==> config.mk <==
export PLATFORM = asap7
export DESIGN_NAME = store_align_buffer_flat
export DESIGN_NICKNAME = d
export VERILOG_FILES = /design/src/rtl/store_align_buffer_if.sv /design/src/rtl/store_align_buffer.sv /design/src/flat_wrapper.sv
export SDC_FILE = /design/constraint.sdc
export NUM_CORES = 1
export LEC_CHECK = 0
export ABC_AREA = 1
export BUFFER_PORTS_ARGS = -buffer_cell BUFx3_ASAP7_75t_R
export CAP_MARGIN = 20
export CORE_UTILIZATION = 54
export CORNER = BC
export DETAILED_ROUTE_END_ITERATION = 7
export PLACE_DENSITY = 0.79
export SLEW_MARGIN = 20
export SYNTH_ARGS = -nofsm -noshare
export SYNTH_HDL_FRONTEND = slang
export SYNTH_SLANG_ARGS = --single-unit
==> constraint.sdc <==
# times in ps, capacitances in fF
create_clock -name clk -period 205 [get_ports clk]
set_clock_uncertainty 20 [all_clocks]
set_input_delay 10.25 -clock clk [delete_from_list [all_inputs] [get_ports clk]]
set_output_delay 10.25 -clock clk [all_outputs]
set_load 2 [all_outputs]
==> src/rtl/store_align_buffer_if.sv <==
`default_nettype none
// ============================================================================
//  Module   : store_align_buffer_if
//  Brief    : Store-request and memory-drain signal bundle for the store
//             align buffer. The slave modport is the buffer itself; the
//             master modport is the MEM stage / memory side driving it.
//  Revision : 1.0  initial release
// ============================================================================
interface store_align_buffer_if #(
  parameter int DEPTH = 4
) ();

  // Store request side
  logic                     st_valid;
  logic                     st_ready;
  logic [31:0]              st_addr;
  logic [31:0]              st_data;
  logic [1:0]               st_size;

  // Memory drain side
  logic                     mem_req;
  logic                     mem_ack;
  logic [31:0]              mem_addr;
  logic [31:0]              mem_wdata;
  logic [3:0]               mem_be;

  // Status
  logic                     misalign;
  logic [31:0]              misalign_addr;
  logic [$clog2(DEPTH):0]   count;

  modport slave (
    input  st_valid, st_addr, st_data, st_size, mem_ack,
    output st_ready, mem_req, mem_addr, mem_wdata, mem_be,
           misalign, misalign_addr, count
  );

  modport master (
    output st_valid, st_addr, st_data, st_size, mem_ack,
    input  st_ready, mem_req, mem_addr, mem_wdata, mem_be,
           misalign, misalign_addr, count
  );

endinterface
`default_nettype wire

==> src/rtl/store_align_buffer.sv <==
`default_nettype none
// ============================================================================
//  Module   : store_align_buffer
//  Brief    : Packs SB/SH/SW register data into replicated byte lanes with
//             byte enables, rejects misaligned stores with a one-cycle pulse,
//             and queues aligned stores in a FIFO drained over req/ack.
//  Revision : 1.0  initial release
// ============================================================================
module store_align_buffer #(
  parameter int DEPTH = 4
) (
  input  wire logic            clk,
  input  wire logic            reset,
  store_align_buffer_if.slave  bus
);

  localparam int PW = $clog2(DEPTH);
  localparam int CW = PW + 1;
  localparam logic [CW-1:0] FULL_COUNT = CW'(DEPTH);

  localparam logic [1:0] SIZE_BYTE = 2'b00;
  localparam logic [1:0] SIZE_HALF = 2'b01;
  localparam logic [1:0] SIZE_WORD = 2'b10;

  typedef struct packed {
    logic [29:0] waddr;
    logic [31:0] wdata;
    logic [3:0]  be;
  } entry_t;

  entry_t          fifo_q [DEPTH];
  logic [PW-1:0]   wr_ptr_q, wr_ptr_d;
  logic [PW-1:0]   rd_ptr_q, rd_ptr_d;
  logic [CW-1:0]   count_q, count_d;
  logic            misalign_q, misalign_d;
  logic [31:0]     misalign_addr_q, misalign_addr_d;

  entry_t          entry_d;
  entry_t          head;
  logic            legal;
  logic            st_ready_w;
  logic            accept;
  logic            push;
  logic            pop;
  logic            not_empty;

  // Lane packing and alignment check for the incoming store.
  always_comb begin
    entry_d       = '0;
    legal         = 1'b0;
    entry_d.waddr = bus.st_addr[31:2];
    case (bus.st_size)
      SIZE_BYTE: begin
        legal         = 1'b1;
        entry_d.wdata = {4{bus.st_data[7:0]}};
        entry_d.be    = 4'b0001 << bus.st_addr[1:0];
      end
      SIZE_HALF: begin
        legal         = ~bus.st_addr[0];
        entry_d.wdata = {2{bus.st_data[15:0]}};
        entry_d.be    = bus.st_addr[1] ? 4'b1100 : 4'b0011;
      end
      SIZE_WORD: begin
        legal         = (bus.st_addr[1:0] == 2'b00);
        entry_d.wdata = bus.st_data;
        entry_d.be    = 4'b1111;
      end
      default: begin
        legal         = 1'b0;
      end
    endcase
  end

  // Handshake decode and next-state for pointers, occupancy and error flag.
  always_comb begin
    not_empty  = (count_q != '0);
    st_ready_w = (count_q < FULL_COUNT);
    accept     = bus.st_valid && st_ready_w;
    push       = accept && legal;
    pop        = not_empty && bus.mem_ack;

    wr_ptr_d = wr_ptr_q;
    if (push) wr_ptr_d = wr_ptr_q + 1'b1;

    rd_ptr_d = rd_ptr_q;
    if (pop) rd_ptr_d = rd_ptr_q + 1'b1;

    count_d = count_q;
    if (push && !pop) begin
      count_d = count_q + 1'b1;
    end else if (!push && pop) begin
      count_d = count_q - 1'b1;
    end

    misalign_d      = accept && !legal;
    misalign_addr_d = misalign_d ? bus.st_addr : misalign_addr_q;
  end

  // Control state; reset discards queued entries and any concurrent event.
  always_ff @(posedge clk) begin
    if (reset) begin
      wr_ptr_q        <= '0;
      rd_ptr_q        <= '0;
      count_q         <= '0;
      misalign_q      <= 1'b0;
      misalign_addr_q <= '0;
    end else begin
      wr_ptr_q        <= wr_ptr_d;
      rd_ptr_q        <= rd_ptr_d;
      count_q         <= count_d;
      misalign_q      <= misalign_d;
      misalign_addr_q <= misalign_addr_d;
    end
  end

  // Entry storage; contents are don't-care while unoccupied since the
  // outputs are masked whenever the queue is empty.
  always_ff @(posedge clk) begin
    if (push && !reset) begin
      fifo_q[wr_ptr_q] <= entry_d;
    end
  end

  // Head presentation, forced to zero when nothing is queued.
  always_comb begin
    head = fifo_q[rd_ptr_q];
    if (!not_empty) head = '0;
  end

  assign bus.st_ready      = st_ready_w;
  assign bus.mem_req       = not_empty;
  assign bus.mem_addr      = {head.waddr, 2'b00};
  assign bus.mem_wdata     = head.wdata;
  assign bus.mem_be        = head.be;
  assign bus.misalign      = misalign_q;
  assign bus.misalign_addr = misalign_addr_q;
  assign bus.count         = count_q;

endmodule
`default_nettype wire

==> src/flat_wrapper.sv <==
// flat-port wrapper written by rule: the top's interface ports become plain ports
module store_align_buffer_flat 
#(
  parameter int DEPTH = 4
)
  (clk, reset, bus_st_valid, bus_st_addr, bus_st_data, bus_st_size, bus_mem_ack, bus_st_ready, bus_mem_req, bus_mem_addr, bus_mem_wdata, bus_mem_be, bus_misalign, bus_misalign_addr, bus_count);
  store_align_buffer_if #(.DEPTH(DEPTH)) bus_i ();
  input  wire logic clk;
  input  wire logic reset;
  input wire logic [$bits(bus_i.st_valid)-1:0] bus_st_valid;
  input wire logic [$bits(bus_i.st_addr)-1:0] bus_st_addr;
  input wire logic [$bits(bus_i.st_data)-1:0] bus_st_data;
  input wire logic [$bits(bus_i.st_size)-1:0] bus_st_size;
  input wire logic [$bits(bus_i.mem_ack)-1:0] bus_mem_ack;
  output wire logic [$bits(bus_i.st_ready)-1:0] bus_st_ready;
  output wire logic [$bits(bus_i.mem_req)-1:0] bus_mem_req;
  output wire logic [$bits(bus_i.mem_addr)-1:0] bus_mem_addr;
  output wire logic [$bits(bus_i.mem_wdata)-1:0] bus_mem_wdata;
  output wire logic [$bits(bus_i.mem_be)-1:0] bus_mem_be;
  output wire logic [$bits(bus_i.misalign)-1:0] bus_misalign;
  output wire logic [$bits(bus_i.misalign_addr)-1:0] bus_misalign_addr;
  output wire logic [$bits(bus_i.count)-1:0] bus_count;
  assign bus_i.st_valid = bus_st_valid;
  assign bus_i.st_addr = bus_st_addr;
  assign bus_i.st_data = bus_st_data;
  assign bus_i.st_size = bus_st_size;
  assign bus_i.mem_ack = bus_mem_ack;
  assign bus_st_ready = bus_i.st_ready;
  assign bus_mem_req = bus_i.mem_req;
  assign bus_mem_addr = bus_i.mem_addr;
  assign bus_mem_wdata = bus_i.mem_wdata;
  assign bus_mem_be = bus_i.mem_be;
  assign bus_misalign = bus_i.misalign;
  assign bus_misalign_addr = bus_i.misalign_addr;
  assign bus_count = bus_i.count;
  store_align_buffer #(.DEPTH(DEPTH)) u_core (.clk(clk), .reset(reset), .bus(bus_i));
endmodule
==> asap7_excerpts/config.mk <==
# From asap7/config.mk (excerpt)
# The design's config.mk overrides what is set with ?=.
export DONT_USE_CELLS          = *x1p*_ASAP7* *xp*_ASAP7*
export DONT_USE_CELLS          += SDF* ICG*
export IO_PLACER_H             ?= M4
export IO_PLACER_V             ?= M5
export PLACE_DENSITY ?= 0.60
export MIN_ROUTING_LAYER       ?= M2
export MIN_CLK_ROUTING_LAYER   ?= M4
export MAX_ROUTING_LAYER       ?= M7
==> asap7_excerpts/tech.lef <==
# From asap7/lef/asap7_tech_1x_201209.lef (excerpt)
LAYER M2
  TYPE ROUTING ;
  DIRECTION HORIZONTAL ;
  WIDTH 0.018 ;
  PITCH 0.045 0.036 ;
END M2
LAYER M3
  TYPE ROUTING ;
  DIRECTION VERTICAL ;
  PITCH 0.036 ;
  WIDTH 0.018 ;
END M3
LAYER M4
  TYPE ROUTING ;
  DIRECTION HORIZONTAL ;
  PITCH 0.048 ;
  WIDTH 0.024 ;
END M4
LAYER M5
  TYPE ROUTING ;
  DIRECTION VERTICAL ;
  PITCH 0.048 ;
  WIDTH 0.024 ;
END M5
LAYER M6
  TYPE ROUTING ;
  DIRECTION HORIZONTAL ;
  PITCH 0.064 ;
  WIDTH 0.032 ;
END M6
LAYER M7
  TYPE ROUTING ;
  DIRECTION VERTICAL ;
  PITCH 0.064 ;
  WIDTH 0.032 ;
  TYPE ROUTING ;
  DIRECTION VERTICAL ;
END M7
# From asap7/lef/asap7sc7p5t_28_R_1x_220121a.lef (excerpt)
SITE asap7sc7p5t
  CLASS CORE ;
  SIZE 0.054 BY 0.270 ;
END asap7sc7p5t
==> asap7_excerpts/setRC.tcl <==
# From asap7/setRC.tcl (excerpt)
# Resistance in kohm and capacitance in fF, per um of wire. Final timing uses extracted values instead.
set_layer_rc -layer M2 -resistance 4.62311E-02 -capacitance 1.84542E-01
set_layer_rc -layer M3 -resistance 3.63251E-02 -capacitance 1.53955E-01
set_layer_rc -layer M4 -resistance 2.03083E-02 -capacitance 1.89434E-01
set_layer_rc -layer M5 -resistance 1.93005E-02 -capacitance 1.71593E-01
set_layer_rc -layer M6 -resistance 1.18619E-02 -capacitance 1.76146E-01
set_layer_rc -layer M7 -resistance 1.25311E-02 -capacitance 1.47030E-01
set_wire_rc -signal -resistance 3.23151E-02 -capacitance 1.73323E-01
set_wire_rc -clock -resistance 5.13971E-02 -capacitance 1.44549E-01
==> asap7_excerpts/cells.lib <==
/* Excerpt of the cell library that the flow read, with its values unchanged. Cells: for some kinds
   of gate, the type with the most instances after synthesis (run 1). It also covers part of the
   worst setup path after synthesis (run 1). Some of that path's arcs have their delay table, with
   only the index points near the path's slews and loads. Of an arc's conditions, only those that
   set its delay on the path are kept. Further tables are examples, with their first few index
   points only. All files have the units and conditions of the first. Other cells, attributes and
   tables are omitted. */
/* asap7/lib/NLDM/asap7sc7p5t_AO_RVT_FF_nldm_211120.lib.gz */
library (asap7sc7p5t_AO_RVT_FF_nldm_211120) {
  delay_model : table_lookup;
  capacitive_load_unit (1,ff);
  leakage_power_unit : "1pW";
  time_unit : "1ps";
  voltage_unit : "1V";
  input_threshold_pct_fall : 50;
  input_threshold_pct_rise : 50;
  nom_temperature : 0;
  nom_voltage : 0.77;
  output_threshold_pct_fall : 50;
  output_threshold_pct_rise : 50;
  slew_lower_threshold_pct_fall : 10;
  slew_lower_threshold_pct_rise : 10;
  slew_upper_threshold_pct_fall : 90;
  slew_upper_threshold_pct_rise : 90;
  operating_conditions (PVT_0P77V_0C) {
    process : 1;
    temperature : 0;
    voltage : 0.77;
  }
  lu_table_template (delay_template_7x7_x1) {
    variable_1 : input_net_transition;
    variable_2 : total_output_net_capacitance;
  }
  cell (AO21x1_ASAP7_75t_R) {
    area : 0.08748;
    leakage_power () {
      value : 82.0151;
    }
    pin (Y) {
      direction : output;
      function : "(A1 * A2) + (B)";
      timing () {
        related_pin : "A1";
        timing_sense : positive_unate;
        timing_type : combinational;
        cell_fall (delay_template_7x7_x1) {
          index_1 ("10, 20, 40");
          index_2 ("0.72, 1.44");
          values ( \
            "15.7496, 17.9323", \
            "18.6259, 20.8265", \
            "22.8343, 25.0844" \
          );
        }
      }
    }
    pin (A1) {
      direction : input;
      capacitance : 0.620008;
    }
    pin (A2) {
      direction : input;
      capacitance : 0.634173;
    }
    pin (B) {
      direction : input;
      capacitance : 0.634463;
    }
  }
}
/* asap7/lib/NLDM/asap7sc7p5t_INVBUF_RVT_FF_nldm_220122.lib.gz */
library (asap7sc7p5t_INVBUF_RVT_FF_nldm_211120) {
  lu_table_template (delay_template_7x7_x1) {
    variable_1 : input_net_transition;
    variable_2 : total_output_net_capacitance;
  }
  cell (BUFx3_ASAP7_75t_R) {
    area : 0.08748;
    pin (Y) {
      direction : output;
      function : "A";
      timing () {
        related_pin : "A";
        timing_sense : positive_unate;
        timing_type : combinational;
        cell_fall (delay_template_7x7_x1) {
          index_1 ("10, 20");
          index_2 ("5.76, 11.52");
          values ( \
            "18.1104, 22.91", \
            "21.196, 26.0084" \
          );
        }
      }
    }
    pin (A) {
      direction : input;
      capacitance : 0.693513;
    }
  }
}
/* asap7/lib/NLDM/asap7sc7p5t_OA_RVT_FF_nldm_211120.lib.gz */
library (asap7sc7p5t_OA_RVT_FF_nldm_211120) {
  lu_table_template (delay_template_7x7_x1) {
    variable_1 : input_net_transition;
    variable_2 : total_output_net_capacitance;
  }
  cell (OAI21x1_ASAP7_75t_R) {
    area : 0.11664;
    leakage_power () {
      value : 91.5746;
    }
    pin (Y) {
      direction : output;
      function : "(!A1 * !A2) + (!B)";
      timing () {
        related_pin : "B";
        timing_sense : negative_unate;
        timing_type : combinational;
        when : "(!A1 * A2)";
        cell_rise (delay_template_7x7_x1) {
          index_1 ("10, 20");
          index_2 ("0.72, 1.44");
          values ( \
            "5.77036, 7.0775", \
            "7.50921, 9.28714" \
          );
        }
      }
    }
    pin (A1) {
      direction : input;
      capacitance : 1.23921;
    }
    pin (A2) {
      direction : input;
      capacitance : 1.07892;
    }
    pin (B) {
      direction : input;
      capacitance : 1.37889;
    }
  }
}
/* asap7/lib/NLDM/asap7sc7p5t_SIMPLE_RVT_FF_nldm_211120.lib.gz */
library (asap7sc7p5t_SIMPLE_RVT_FF_nldm_250407) {
  lu_table_template (delay_template_7x7) {
    variable_1 : input_net_transition;
    variable_2 : total_output_net_capacitance;
  }
  cell (AND2x2_ASAP7_75t_R) {
    area : 0.08748;
    pin (Y) {
      direction : output;
      function : "(A * B)";
      timing () {
        related_pin : "A";
        timing_sense : positive_unate;
        timing_type : combinational;
        cell_fall (delay_template_7x7) {
          index_1 ("40, 80, 160");
          index_2 ("2.88, 5.76");
          values ( \
            "27.4386, 31.3662", \
            "35.0937, 39.1746", \
            "46.1448, 50.5439" \
          );
        }
      }
    }
    pin (A) {
      direction : input;
      capacitance : 0.565527;
    }
    pin (B) {
      direction : input;
      capacitance : 0.577011;
    }
  }
  cell (NAND3x2_ASAP7_75t_R) {
    area : 0.2916;
    pin (Y) {
      direction : output;
      function : "(!A) + (!B) + (!C)";
      timing () {
        related_pin : "C";
        timing_sense : negative_unate;
        timing_type : combinational;
        cell_rise (delay_template_7x7) {
          index_1 ("10, 20, 40");
          index_2 ("5.76, 11.52, 23.04");
          values ( \
            "18.8369, 26.7509, 42.2988", \
            "22.2731, 30.2018, 45.773", \
            "28.9988, 37.2159, 52.8142" \
          );
        }
      }
    }
    pin (A) {
      direction : input;
      capacitance : 2.8911;
    }
    pin (B) {
      direction : input;
      capacitance : 2.82094;
    }
    pin (C) {
      direction : input;
      capacitance : 2.6173;
    }
  }
  cell (NOR2x2_ASAP7_75t_R) {
    area : 0.1458;
    pin (Y) {
      direction : output;
      function : "(!A * !B)";
      timing () {
        related_pin : "B";
        timing_sense : negative_unate;
        timing_type : combinational;
        cell_fall (delay_template_7x7) {
          index_1 ("20, 40");
          index_2 ("1.44, 2.88, 5.76");
          values ( \
            "8.93499, 11.553, 15.7468", \
            "11.2469, 14.6501, 20.1329" \
          );
        }
      }
    }
    pin (A) {
      direction : input;
      capacitance : 2.10831;
    }
    pin (B) {
      direction : input;
      capacitance : 2.22658;
    }
  }
}
/* asap7/lib/NLDM/asap7sc7p5t_SEQ_RVT_FF_nldm_220123.lib */
library (asap7sc7p5t_SEQ_RVT_FF_nldm_220123) {
  lu_table_template (delay_template_7x7) {
    variable_1 : input_net_transition;
    variable_2 : total_output_net_capacitance;
  }
  power_lut_template (passive_power_template_7x1) {
    variable_1 : input_transition_time;
  }
  cell (DFFHQNx1_ASAP7_75t_R) {
    area : 0.2916;
    leakage_power () {
      value : 150.698;
    }
    pin (QN) {
      direction : output;
      function : "IQN";
      timing () {
        related_pin : "CLK";
        timing_sense : non_unate;
        timing_type : rising_edge;
        cell_fall (delay_template_7x7) {
          index_1 ("5, 10, 20");
          index_2 ("2.88, 5.76, 11.52");
          values ( \
            "41.5655, 50.4255, 65.2031", \
            "43.095, 51.954, 66.7169", \
            "45.8049, 54.6668, 69.46" \
          );
        }
      }
    }
    pin (CLK) {
      direction : input;
      capacitance : 0.52201;
      internal_power () {
        when : "(!D * !QN)";
        fall_power (passive_power_template_7x1) {
          index_1 ("5, 10");
          values ( \
            "0.729938, 0.724046" \
          );
        }
      }
    }
    pin (D) {
      direction : input;
      capacitance : 0.62135;
    }
    ff (IQN,IQNN) {
      clocked_on : "CLK";
      next_state : "!D";
    }
  }
}
# Yosys cells after proc, flatten, opt, wreduce, memory -nomap -nowiden
# Memories as Yosys holds them, arrays and structs flattened. A register that Yosys moved wholly into a read port is not among the register bits.
# Cells that the tools add are included.
# totals
word_cells	40
mem_bits_rw	264
memories	1
ff_bits	40
# classes
n_bitwise	1
reduce_logical	15
n_eq_ne	2
n_shift	1
mux	10
n_lt_le_gt_ge	1
n_addsub	4
# mem_list
memory	words	word_bits	rd	rd_clocked_by_memory_dff	write_ports	line_no	rtl
u_core.fifo_q	4	66	1	1	1	store_align_buffer.sv:31	entry_t fifo_q [DEPTH];
# ops
op	n
36-bit case mux with 3 select lines	1
66-bit two-way mux	1
1-bit logical AND	7
3-bit two-way mux	2
2-bit by 1-bit adder with 2-bit output, second input constant	2
1-bit logical NOT	4
2-bit logical NOT	2
2-bit two-way mux	2
4-bit two-way mux	1
1-bit by 2-bit << shifter with 4-bit output, first input constant	1
3-bit by 1-bit adder with 3-bit output, second input constant	1
3-bit less-than comparator, second input constant	1
1-bit case mux with 3 select lines	1
3-bit nonzero test	1
3-bit by 1-bit subtractor with 3-bit output, second input constant	1
2-bit by 1-bit equality test with 1-bit output, second input constant	1
2-bit equality test, second input constant	1
1-bit two-way mux	2
2-bit nonzero test	1
1-bit inverter	1

# Depth between registers and ports, before layout
# Gate-level depths: netlist (run 1).
# depth
word_depth	7
mapped_depth	10

# Worst setup path after synthesis (run 1)
# Ideal clock, no wire load.
# synth_timing
kind	register to register
startpoint	register u_core.count_q[2] (netlist: u_core.bus.count[2])
endpoint	memory u_core.fifo_q[0][16] in the netlist's numbering
arrival_time_ps	202.1
path_buffers	3
period_less_slack_ps	236.5
t_required_ps	170.7
path_stages_with_launch	9
path_slack_ps	-31.5
setup_time_ps	14.3
path_cell_list	DFFHQNx1 AND2x2 NAND3x2 NOR2x2 BUFx3 BUFx3 BUFx3 AO21x1 OAI21x1
# synth_via
elab_chain_cells	6
# synth_lines
element	line_no	rtl
start: declaration	store_align_buffer.sv:34	logic [CW-1:0] count_q, count_d;
start signal: assignment	store_align_buffer.sv:110	count_q <= count_d;
3-bit less-than comparator	store_align_buffer.sv:77	st_ready_w = (count_q < FULL_COUNT);
1-bit logical AND	store_align_buffer.sv:78	accept = bus.st_valid && st_ready_w;
1-bit logical AND	store_align_buffer.sv:79	push = accept && legal;
1-bit logical AND	store_align_buffer.sv:119	if (push && !reset) begin
1-bit two-way mux	store_align_buffer.sv:119	
1-bit two-way mux (not written as such)	store_align_buffer.sv:120	fifo_q[wr_ptr_q] <= entry_d;
end: declaration	store_align_buffer.sv:31	
# No other way between the ends.

# Use of the excerpt's cells after synthesis (run 1)
# synth_cell_usage
cell	n	total_area_um2
AO21x1	384	33.592
DFFHQNx1	306	89.230
OAI21x1	245	28.577
BUFx3	20	1.750
AND2x2	7	0.612
NAND3x2	1	0.292
NOR2x2	1	0.146
other types (17)	684	57.504
all cells	1648	211.702

# Worst setup path after synthesis (run 1), arc by arc
# Ideal clock, no wire load.
# synth_launch
kind	register to register
launch_clk_at_ps	0.0
# synth_path_arcs
cell	arc	edge_in_out	input_transition_ps	fanout	load_cap_fF	cell_delay_ps	t_out_ps
DFFHQNx1	CLK -> QN	rise -> fall	0.0	6	6.57	51.0	51.0
AND2x2	A -> Y	fall -> fall	41.9	2	3.20	28.2	79.2
NAND3x2	C -> Y	fall -> rise	12.5	6	7.06	21.5	100.7
NOR2x2	B -> Y	rise -> fall	32.0	4	3.94	15.2	115.9
BUFx3	A -> Y	fall -> fall	17.6	10	7.53	21.9	137.9
BUFx3	A -> Y	fall -> fall	15.8	10	6.28	20.3	158.2
BUFx3	A -> Y	fall -> fall	13.7	10	6.12	19.6	177.7
AO21x1	A1 -> Y	fall -> fall	13.4	1	1.38	18.7	196.5
OAI21x1	B -> Y	fall -> rise	10.4	1	0.62	5.7	202.1
# synth_path_end
arrival_time_ps	202.1
t_required_ps	170.7
path_slack_ps	-31.5

==> results of run 1 <==
## where the power goes
part / internal, mW / switching (mW) / total (mW)
sequential: 3.43 / 0.446 / 3.88
combinational: 2.77 / 2.57 / 5.35
clock: 1.01 / 0.854 / 1.86
total: 7.21 / 3.87 / 11.1
## registers in the layout, summed over array words and instances (netlist names), named ones only
| signal | flops |
|---|---|
| u_core.bus.misalign_addr | 32 |
| u_core.fifo_q | 264 |
| u_core.wr_ptr_q | 2 |
| u_core.rd_ptr_q | 2 |
| u_core.bus.count | 3 |
| u_core.bus.misalign | 1 |
## metal layers
| metal | vias up | GRT usage |
|---|---|---|
| M4 | 414 | 0.03510 |
| M1 | 7023 | - |
| M6 | 2 | 0 |
| M7 | - | 0 |
| M3 | 2219 | 0.2969 |
| M2 | 10580 | 0.3100 |
| M5 | 18 | 0.04975 |
## cells in the final DEF, fill, tap and decap left out, drive strengths merged
master and count:
AND2 7, AND3 2, AO21 384, AOI21 73
AOI22 8, BUF 897, DFFHQN 306, FA 1
INV 174, NAND2 152, NAND3 1, NOR2 12
OA21 102, OA211 40, OAI21 245, OR4 1
TIELO 2, XOR2 1
## cells by family (layout without fill, tap and decap cells)
kind of cell | after synthesis | after routing | share of synthesized area
AND/OR/NAND/NOR | 174 | 175 | 0.07348
XOR/XNOR | 1 | 1 | 0.0007576
AO/OA/AOI/OAI | 852 | 852 | 0.4106
other | 1 | 2 | 0.0002066
flip-flops | 306 | 306 | 0.4215
adder cells (fa/ha/maj) | 1 | 1 | 0.0009642
buffers and inverters | 313 | 1071 | 0.09249
## area by class of cell
type / instances / area [um2]
clock inverter: 1 / 0.07290
timing repair buffer: 834 / 84.78
clock buffer: 63 / 8.646
tie: 2 / 0.08748
inverter: 173 / 7.713
multi-input combinational: 1029 / 104.7
fill: 1362 / 90.05
sequential: 306 / 89.29
tap: 146 / 4.257
## worst max path at each step
stage | from | to | slack [ps] | cells past startpoint
final | flip-flop | bus_mem_wdata[5] | -72 | 6
after CTS | flip-flop | bus_mem_addr[6] | -61 | 6
after detailed placement | u_core.bus.count[2] | u_core.fifo_q[0][35] | -2 | 7
after global routing | flip-flop | bus_mem_wdata[5] | -77 | 6
after global placement | u_core.bus.count[2] | u_core.fifo_q[0][35] | -0.2 | 7
after floorplan | u_core.bus.count[2] | u_core.fifo_q[1][61] | -19 | 7
## what timing repair did
item                                    CTS  global route
endpoints found under the hold margin   306            67
gates cloned                              3            67
pin swaps                                 5            55
setup buffers                             7            59
resized for setup                        32           290
hold buffers                            398            43
endpoints found under the setup margin   95           307
## critical path: cells and delay by family (launching register included)
| kind | cells | cell delay (ps) |
|---|---|---|
| buf+inv | 3 | 66 |
| flops | 1 | 53 |
| compound gates | 3 | 51 |
==> results by group, run 1 <==
Final layout
  • Nets: approximately 2500
  • Final Util: 0.7688
  • Post-route design area: 299.5 um2
  • Share of cells above drive strength 1: 0.4518
  • Antenna cells: 0
  • Non-Filler Instances: roughly 2600
  • Area growth, synth to finish: 41.47%

Floorplanning
  • Core ar.: 389.5 um2
  • Die ar.: 475.2 um2
  • Num ports: approximately 180
  • DIE HEIGHT: 21.80 um
  • Die width: 21.80 um
  • Starting Density: 0.5435
  • Num rows: 73

Worst setup path
  • Crit-path max cell delay: roughly 53 ps
  • Data required, critical path: 175 ps
  • Cell Chain, Critical Path: BUFx2 > BUFx3 > AO21x1 > AO21x1 > AOI21x1 > BUFx3
  • WP data arrival: between 200 and 250 ps
  • Crit Path Category: reg -> out
  • CP Max Fanout: 8
  • FF-to-FF setup slack: -34 ps
  • Worst reg2reg path endpoint: u_core.fifo_q[3][8]
  • Reg-to-reg startpoint: u_core.bus.count[2]
  • Critical Path Sink Type: primary output
  • Depth of the worst register-to-register path: 9
  • Startpoint types: flip-flop
  • Crit-path slowest cell: DFFHQNx2

Clock network
  • CTS root buffer: BUFx4
  • CTS max path bufs: 3
  • CTS tree: built
  • CTS buffer count: 36
  • Worst-skew pair later-pin latency: roughly 74 ps
  • Clk sinks: 306
  • CTS H-tree lvls: 2
  • Clock slew at reported path FFs: ~12 ps

Route
  • M2 WL: just over 2000 um
  • M4 wire length: 1192 um
  • Uppermost layer routed: M7
  • M3 Routed Length: roughly 3600 um
  • DR iter-0 viols: between 400 and 500
  • Total wire length: 7245 um
  • Via density: around 8
  • Pre-Repair DR Iteration Count: 7
  • Detail Route Antenna Nets: 0
  • Routed wirelength normalized by instance count: between 2 and 3 um
  • Number of remaining DRC errors: 0
  • Vias: roughly 20000

Timing
  • Final hold violations: 0
  • Rel. slew slack: 0.6277
  • Max-slew violations: 0
  • Final setup fails: 352
  • Final Worst Setup Slack: -72.45 ps
  • Setup TNS: -10530 ps
  • Crit path time final: roughly 280 ps
  • F_max: 3.604 GHz
  • Worst slew pin tran: around 120 ps
  • RSZ-0062 raised after global routing: true
  • Tcrit/Tclk final: 1.353
  • Final Hold Slack: roughly 1.4 ps

Logic synthesis
  • Cell area after synthesis: roughly 210 um2
  • Top-count cell post-synth: AO21x1
  • Yosys top cell area share: 0.4215
  • Cell count after synthesis: 1648
  • Cell accounting for the most synthesized area: DFFHQNx1
  • Top post-synthesis cells by area: DFFHQNx1 42%, AO21x1 16%, OAI21x1 13%
  • Mean post-synth cell area: about 0.13 um2
  • #FFs+latches synth: 306
  • Synth async-reset ratio: 0
  • Synth Warn #: 1
  • Synth top cells by count: 384 x AO21x1, 306 x DFFHQNx1, 245 x OAI21x1
  • Count of cell types in the netlist: 24
  • Sequential area share after synthesis: 0.4215
  • Primary FF master, synth: DFFHQNx1

Placed design
  • Pre-CTS setup slack: -2.312 ps
  • HPWL Detailed: 3216 um
  • I/O Buffers: approximately 170
  • Placed insts: ~1900
  • GP Congestion: about 0.55
  • Placed inst area: roughly 230 um2

Min path
  • Hold/Removal Path Class: in -> reg
  • Hold Startpoint: bus_st_data[29]
  • Hold Crit Endpoint: u_core.fifo_q[3][33]
  • WHS Path Cells: 8

Status
  • Violated checks: negative setup slack
  • Status: complete, but fails checks

Global routing
  • Largest net degree at the start of global routing: 67
  • Grt total ovfl: 0
  • First-pass GRT wire length: 8791 um
  • GRT Total Usage: 0.1421
  • Number of global-route vias before repair: about 17000

Run
  • Max-cap violation count: 0

Power and ir drop
  • VDD IR max: ~13000 uV
  • Pwr dens: 37010 nW/um2
  • Overall Power: ~11 mW
  • Lkg Pwr: between 200 and 250 nW
Note: power is estimated with default switching activity, not from simulation.
==> inputs of run 2 (changes only) <==
--- a/config.mk
+++ b/config.mk
@@ -8,8 +8,10 @@
 export ABC_AREA = 1
 export BUFFER_PORTS_ARGS = -buffer_cell BUFx3_ASAP7_75t_R
 export CAP_MARGIN = 20
+export CORE_ASPECT_RATIO = 1.4
 export CORE_UTILIZATION = 54
 export CORNER = BC
+export CTS_BUF_LIST = BUFx8_ASAP7_75t_R BUFx16f_ASAP7_75t_R
 export DETAILED_ROUTE_END_ITERATION = 7
 export PLACE_DENSITY = 0.79
 export SLEW_MARGIN = 20
==> run 2 against run 1 <==
The run still ends with negative setup slack unresolved. Register-to-register slack barely moved. Sequential share of layout area rose by 0.83 points. Routed wire length fell by 0.79%. Sequential power barely moved. Setup slack improved by 11 ps. Global-route usage rose by 2.0 points. Highest routed layer unchanged. Combinational power rose by 4.1%. Critical path depth rose by 1. Design area fell by 2.7%. Clock-buffer cell count fell by 42. Power fell by 0.47%. Maximum frequency rose by 4.2%.
==> results by group, run 2 (synthesis gave the netlist of run 1 again) <==
Final layout
  • Max reg flops: 264 (unchanged)
  • Largest Register: u_core.fifo_q
  • Antenna cells: 0 (unchanged)
  • Final Util: 0.7520 (-0.01687)
  • Share of cells above drive strength 1: 0.4259 (-0.02594)
  • Leading cell type in the layout, fill and taps excluded: AO21x1
  • Non-Filler Instances: 2459 (-3.7%)
  • Post-route design area: 291.4 um2 (-2.7%)
  • Nets: 2348 (-4.3%)
  • Area growth, synth to finish: 37.62%
  • Most frequent cells in the layout: 383 x AO21x1, 368 x BUFx2, 302 x DFFHQNx1

Timing
  • Final hold violations: 0 (unchanged)
  • Rel. slew slack: 0.6079 (-0.01978)
  • RSZ-0062 raised after global routing: true
  • F_max: 3.755 GHz (+4.2%)
  • Max-slew violations: 0 (unchanged)
  • Final Worst Setup Slack: -61.31 ps (+11.14 ps)
  • Setup TNS: -10934 ps (-404.8 ps)
  • Crit path time final: 266.3 ps (-11.14 ps)
  • Tcrit/Tclk final: 1.299 (-0.05432)
  • Final setup fails: 367 (+4.3%)
  • Final Hold Slack: 1.581 ps (+0.1778 ps)
  • Worst slew pin tran: 125.5 ps (+6.331 ps)

Clock network
  • Clock slew at reported path FFs: 21 ps (+9 ps)
  • CTS H-tree lvls: 1 (-1)
  • Clk sinks: 306 (unchanged)
  • CTS buffer count: 16 (-56%)
  • CTS tree: built
  • CTS root buffer: BUFx8
  • CTS max path bufs: 3 (unchanged)
  • Worst-skew pair later-pin latency: 68 ps (-6 ps)

Route
  • M3 Routed Length: 3853 um (+7.5%)
  • M2 WL: 1905 um (-8.4%)
  • Number of remaining DRC errors: 0 (unchanged)
  • M4 wire length: 1029 um (-14%)
  • Total wire length: 7188 um (-0.79%)
  • Via density: 7.852 (-0.99%)
  • Vias: 19310 (-4.7%)
  • DR iter-0 viols: 462 (+2.0%)
  • Routed wirelength normalized by instance count: 2.923 um (+3.0%)
  • Pre-Repair DR Iteration Count: 4 (-3)
  • Detail Route Antenna Nets: 0 (unchanged)

Floorplanning
  • Num ports: 176 (unchanged)
  • Num rows: 86 (+18%)
  • DIE HEIGHT: 25.43 um (+17%)
  • Die ar.: 476.4 um2 (+0.24%)
  • Die width: 18.73 um (-14%)
  • Core ar.: 387.4 um2 (-0.54%)
  • Starting Density: 0.5464 (+0.002944)

Worst setup path
  • Critical Path Sink Type: primary output
  • Data required, critical path: 175 ps (about the same)
  • CP Max Fanout: 9 (+1)
  • Crit Path Category: reg -> out
  • WP data arrival: 236 ps (-11 ps)
  • Startpoint types: flip-flop

Power and ir drop
  • Overall Power: 11.03 mW (-0.47%)
  • VDD IR max: 26530 uV (+110%)
  • Pwr dens: 37870 nW/um2 (+2.3%)
  • Lkg Pwr: 212.0 nW (-5.1%)

Global routing
  • Grt total ovfl: 0 (unchanged)
  • First-pass GRT wire length: 9621 um (+9.4%)
  • GRT Total Usage: 0.1620 (+0.01991)
  • Number of global-route vias before repair: 17290 (+2.2%)
  • Largest net degree at the start of global routing: 44 (-34%)

Placed design
  • GP Congestion: 0.5554 (+0.63%)
  • HPWL Detailed: 3235 um (+0.61%)
  • Pre-CTS setup slack: -12.43 ps (-10.12 ps)
  • Placed insts: 1929 (+0.78%)
  • I/O Buffers: 173 (unchanged)
  • Placed inst area: 229.4 um2 (about the same)

Status
  • Status: complete, but fails checks
  • Violated checks: negative setup slack

Min path
  • Hold/Removal Path Class: in -> reg

Run
  • Max-cap violation count: 0 (unchanged)
run 2: changes by cell type in the layout (fill, tap and decap cells not counted), moves of 3 or more:
cell / delta
BUFx3: -8
INVx2: +3
BUFx16f: +17
BUFx4: -6
BUFx4f: -8
BUFx12f: -9
NAND2x1: -7
NAND2x2: +9
BUFx6f: -3
BUFx2: -88
BUFx8: -25
run 2: timing repair:
item	CTS	global route
setup buffers	36	32
pin swaps	57	36
hold endpoints to repair	306	1
setup endpoints to repair	248	343
resized for setup	190	130
hold buffers	367	1
cloned	50	26
run 2: worst paths after layout:
path                                           from                    to  slack (ps)  cells past startpoint
worst max-delay path                      flip-flop      bus_mem_addr[31]         -61                      7
worst min-delay path                 bus_st_addr[8]  u_core.fifo_q[2][42]           2                      7
worst max register to register  u_core.bus.count[2]  u_core.fifo_q[1][39]         -35                      9
worst min register to register  u_core.fifo_q[3][8]   u_core.fifo_q[3][8]          23                      3
run 2: cell type report:
class                           count  area [um2]
Tap cell                          172       5.016
Timing Repair Buffer              746       77.54
Fill cell                        1432       96.10
Clock inverter                      7      0.4666
Clock buffer                       21       5.715
Multi-Input combinational cell   1031       105.4
Tie cell                            2     0.08748
Inverter                          173       7.800
Sequential cell                   306       89.29
Timing Repair inverter              1     0.08748
run 2: layer usage:
metal	share of wire	track usage	vias to the layer above
M4	0.14	0.04132	318
M7	0.0036	0.005285	-
M3	0.54	0.3698	1909
M2	0.27	0.3173	10260
M5	0.051	0.04862	10
M1	-	-	6799
M6	0.00042	0.0005400	10
run 2: report_power, final:
| part | switching [mW] | internal, mW | leakage (nW) |
|---|---|---|---|
| clock network | 0.812 | 0.792 | 5.93 |
| logic | 2.65 | 2.92 | 161 |
| registers | 0.444 | 3.42 | 45.5 |
run 2: critical path: stages, from the launching register on:
cell      delay, ps
DFFHQNx2         47
BUFx6f           22
BUFx6f           17
BUFx16f          15
AO21x1           16
AO21x1           19
AOI21x1          13
BUFx3            17
==> inputs of run 3 (changes only) <==
--- a/config.mk
+++ b/config.mk
@@ -18,3 +18,4 @@
 export SYNTH_ARGS = -nofsm -noshare
 export SYNTH_HDL_FRONTEND = slang
 export SYNTH_SLANG_ARGS = --single-unit
+export TNS_END_PERCENT = 1
==> run 3 against run 2 <==
The run still ends with negative setup slack unresolved. Routed wire length decreased by 25%. Hold slack got worse by 1.4 ps. First-iteration DRC count decreased by 26%. Critical path depth shrank 1. Via count decreased by 11%. Clock-buffer cell count shrank 3. Design area shrank 9.0%. Sequential share of layout area up 3.0 points. Setup slack improved by 1.8 ps. Global-route usage fell by 2.7 points. Critical endpoint is now bus_mem_addr[5].
==> results by group, run 3 (synthesis gave the netlist of run 1 again) <==
Worst setup path
  • Worst path buffer plus inverter count: 3 (-1)
  • Depth of the worst register-to-register path: 6 (-3)
  • Critical Path Sink Type: primary output
  • Most frequent CP cell: AO21x1
  • CP Max Fanout: 26 (+17)
  • Crit Path Category: reg -> out
  • FF-to-FF setup slack: -9 ps (+26 ps)
  • Crit-path max cell delay: 49 ps (+2 ps)
  • Reg-to-reg startpoint: u_core.bus.count[2]
  • Cell Chain, Critical Path: BUFx6f > BUFx12f > AO21x1 > AO21x1 > AOI21x1 > BUFx3
  • Worst reg2reg path endpoint: u_core.fifo_q[2][11]
  • Crit-path leading delay family: buffers and inverters
  • Data required, critical path: 175 ps (about the same)
  • WP data arrival: 234 ps (-2 ps)
  • Crit-path slowest cell: DFFHQNx2
  • Startpoint types: flip-flop

Floorplanning
  • Die width: 18.73 um (unchanged)
  • Core ar.: 387.4 um2 (unchanged)
  • Starting Density: 0.5464 (unchanged)
  • Num rows: 86 (unchanged)
  • Die ar.: 476.4 um2 (unchanged)
  • Num ports: 176 (unchanged)
  • DIE HEIGHT: 25.43 um (unchanged)

Route
  • DR iter-0 viols: 342 (-26%)
  • Vias: 17240 (-11%)
  • Via density: 7.376 (-6.1%)
  • Routed wirelength normalized by instance count: 2.310 um (-21%)
  • Pre-Repair DR Iteration Count: 4 (unchanged)
  • Number of remaining DRC errors: 0 (unchanged)
  • Total wire length: 5399 um (-25%)
  • Detail Route Antenna Nets: 0 (unchanged)

Clock network
  • CTS H-tree lvls: 1 (unchanged)
  • Worst-skew pair later-pin latency: 65 ps (-3 ps)
  • CTS max path bufs: 3 (unchanged)
  • Clk sinks: 306 (unchanged)
  • CTS tree: built
  • Clock slew at reported path FFs: 26 ps (+5 ps)
  • Post-CTS setup buffer count: 0 (-100%)
  • CTS root buffer: BUFx8
  • CTS buffer count: 16 (unchanged)

Run
  • Max-cap violation count: 0 (unchanged)

Power and ir drop
  • Lkg Pwr: 169.4 nW (-20%)
  • Sequential power share: 0.374 (+0.024)
  • Clock power share: 0.147 (+0.002)
  • Int Power: 6.649 mW (-6.7%)
  • Sw Share: 0.3487 (-0.005321)
  • P_sw: 3.559 mW (-8.9%)
  • Pwr dens: 38490 nW/um2 (+1.6%)
  • VDD IR max: 25730 uV (-3.0%)
  • Overall Power: 10.21 mW (-7.5%)
  • Combinational share of power: 0.479 (-0.026)

Placed design
  • Placed inst area: 231.2 um2 (+0.80%)
  • I/O Buffers: 173 (unchanged)
  • GP Congestion: 0.5545 (-0.16%)
  • Placed insts: 1948 (+0.98%)
  • HPWL Detailed: 3249 um (+0.42%)

Min path
  • WHS Path Cells: 7 (unchanged)
  • Hold Startpoint: bus_st_addr[27]
  • Hold/Removal Path Class: in -> reg
  • Hold Crit Endpoint: u_core.fifo_q[1][61]

Global routing
  • GRT Total Usage: 0.1346 (-0.02739)
  • Largest net degree at the start of global routing: 67 (+52%)
  • Number of global-route vias before repair: 16020 (-7.3%)
  • First-pass GRT wire length: 8296 um (-14%)
  • Grt total ovfl: 0 (unchanged)

Final layout
  • Non-Filler Instances: 2337 (-5.0%)
  • Antenna cells: 0 (unchanged)
  • Max reg flops: 264 (unchanged)
  • Largest Register: u_core.fifo_q
  • Post-route design area: 265.3 um2 (-9.0%)
  • Share of cells above drive strength 1: 0.3769 (-0.04898)
  • Register area: 89.27 um2 (about the same)
  • Nets: 2226 (-5.2%)
  • Most frequent cells in the layout: 383 x AO21x1, 359 x BUFx2, 303 x DFFHQNx1
  • Multi-input logic area: 103.2 um2 (-2.0%)
  • Area growth, synth to finish: 25.30%
  • Leading cell type in the layout, fill and taps excluded: AO21x1
  • Filler Cells Inserted: 1787 (+25%)

Timing
  • Final hold violations: 0 (unchanged)
  • Tcrit/Tclk final: 1.290 (-0.008748)
  • Worst slew pin tran: 109.4 ps (-16.12 ps)
  • RSZ-0062 raised after global routing: true
  • Final Worst Setup Slack: -59.52 ps (+1.793 ps)
  • Max-slew violations: 0 (unchanged)
  • Rel. slew slack: 0.6583 (+0.05037)
  • Setup TNS: -3738 ps (+7197 ps)
  • Final setup fails: 180 (-51%)
  • F_max: 3.780 GHz (+0.68%)
  • Final Hold Slack: 0.1570 ps (-1.424 ps)
  • Crit path time final: 264.5 ps (-1.793 ps)

Status
  • Violated checks: negative setup slack
  • Status: complete, but fails checks
run 3: cell count changes in the layout (fill, tap and decap cells not counted), moves of 5 or more:
cell	change
BUFx2	-9
NAND2x2	-32
BUFx4f	-5
BUFx12f	-53
BUFx6f	-46
INVx1	+6
NAND2x1	+29
run 3: worst max path at each step:
stage / startpoint / endpoint / cells past startpoint
final: flip-flop / bus_mem_addr[5] / 6
after CTS: flip-flop / bus_mem_be[2] / 6
after floorplan: u_core.bus.count[2] / u_core.fifo_q[1][61] / 7
after detailed placement: u_core.bus.count[2] / u_core.fifo_q[0][14] / 6
after global routing: flip-flop / bus_mem_addr[10] / 6
after global placement: u_core.bus.count[2] / u_core.fifo_q[0][12] / 6
run 3: metal layers:
| layer | GRT usage | wire, um | vias to the layer above |
|---|---|---|---|
| M7 | 0.0009396 | 4 | - |
| M6 | 0 | 0 | 2 |
| M5 | 0.02584 | 147 | 2 |
| M4 | 0.02689 | 608 | 145 |
| M3 | 0.3114 | 2929 | 1291 |
| M2 | 0.2813 | 1709 | 9245 |
| M1 | - | - | 6552 |
run 3: power by group through the flow:
stage	Sequential [mW]	Combinational, mW	Clock [mW]
floorplan	3.85	3.38	0
finish	3.82	4.89	1.50
CTS	3.82	4.83	1.50
global placement	3.89	4.57	0
detailed placement	3.89	4.61	0
global route	3.85	5.08	1.55
run 3: worst reg2reg max path, stage by stage, from the launching register on:
cell      delay (ps)
DFFHQNx2          44
AND2x4            18
NAND3x2           11
NOR2x2            22
BUFx5             38
AO21x1            40
OAI21x1            7
run 3: stage by stage:
step	util	setup WS, ps
after floorplan	-	-19.49
after global placement	0.5967	-6.369
after detailed placement	0.5967	-6.939
after CTS	0.6809	-48.14
after global routing	0.6846	-63.19
final	0.6846	-59.52
run 3: timing repair:
item	CTS	global route
gates cloned	0	2
setup endpoints to repair	160	317
endpoints found under the hold margin	306	0
pin swaps	2	15
hold buffers	359	0
gates resized for setup	17	24
run 3: cell type report:
cell class,count,area share
Tap cell,172,0.01891
Inverter,173,0.02880
Clock inverter,10,0.001924
Multi-Input combinational cell,1028,0.3892
Timing Repair Buffer,628,0.2047
Tie cell,2,0.0003298
Sequential cell,306,0.3366
Clock buffer,18,0.01957
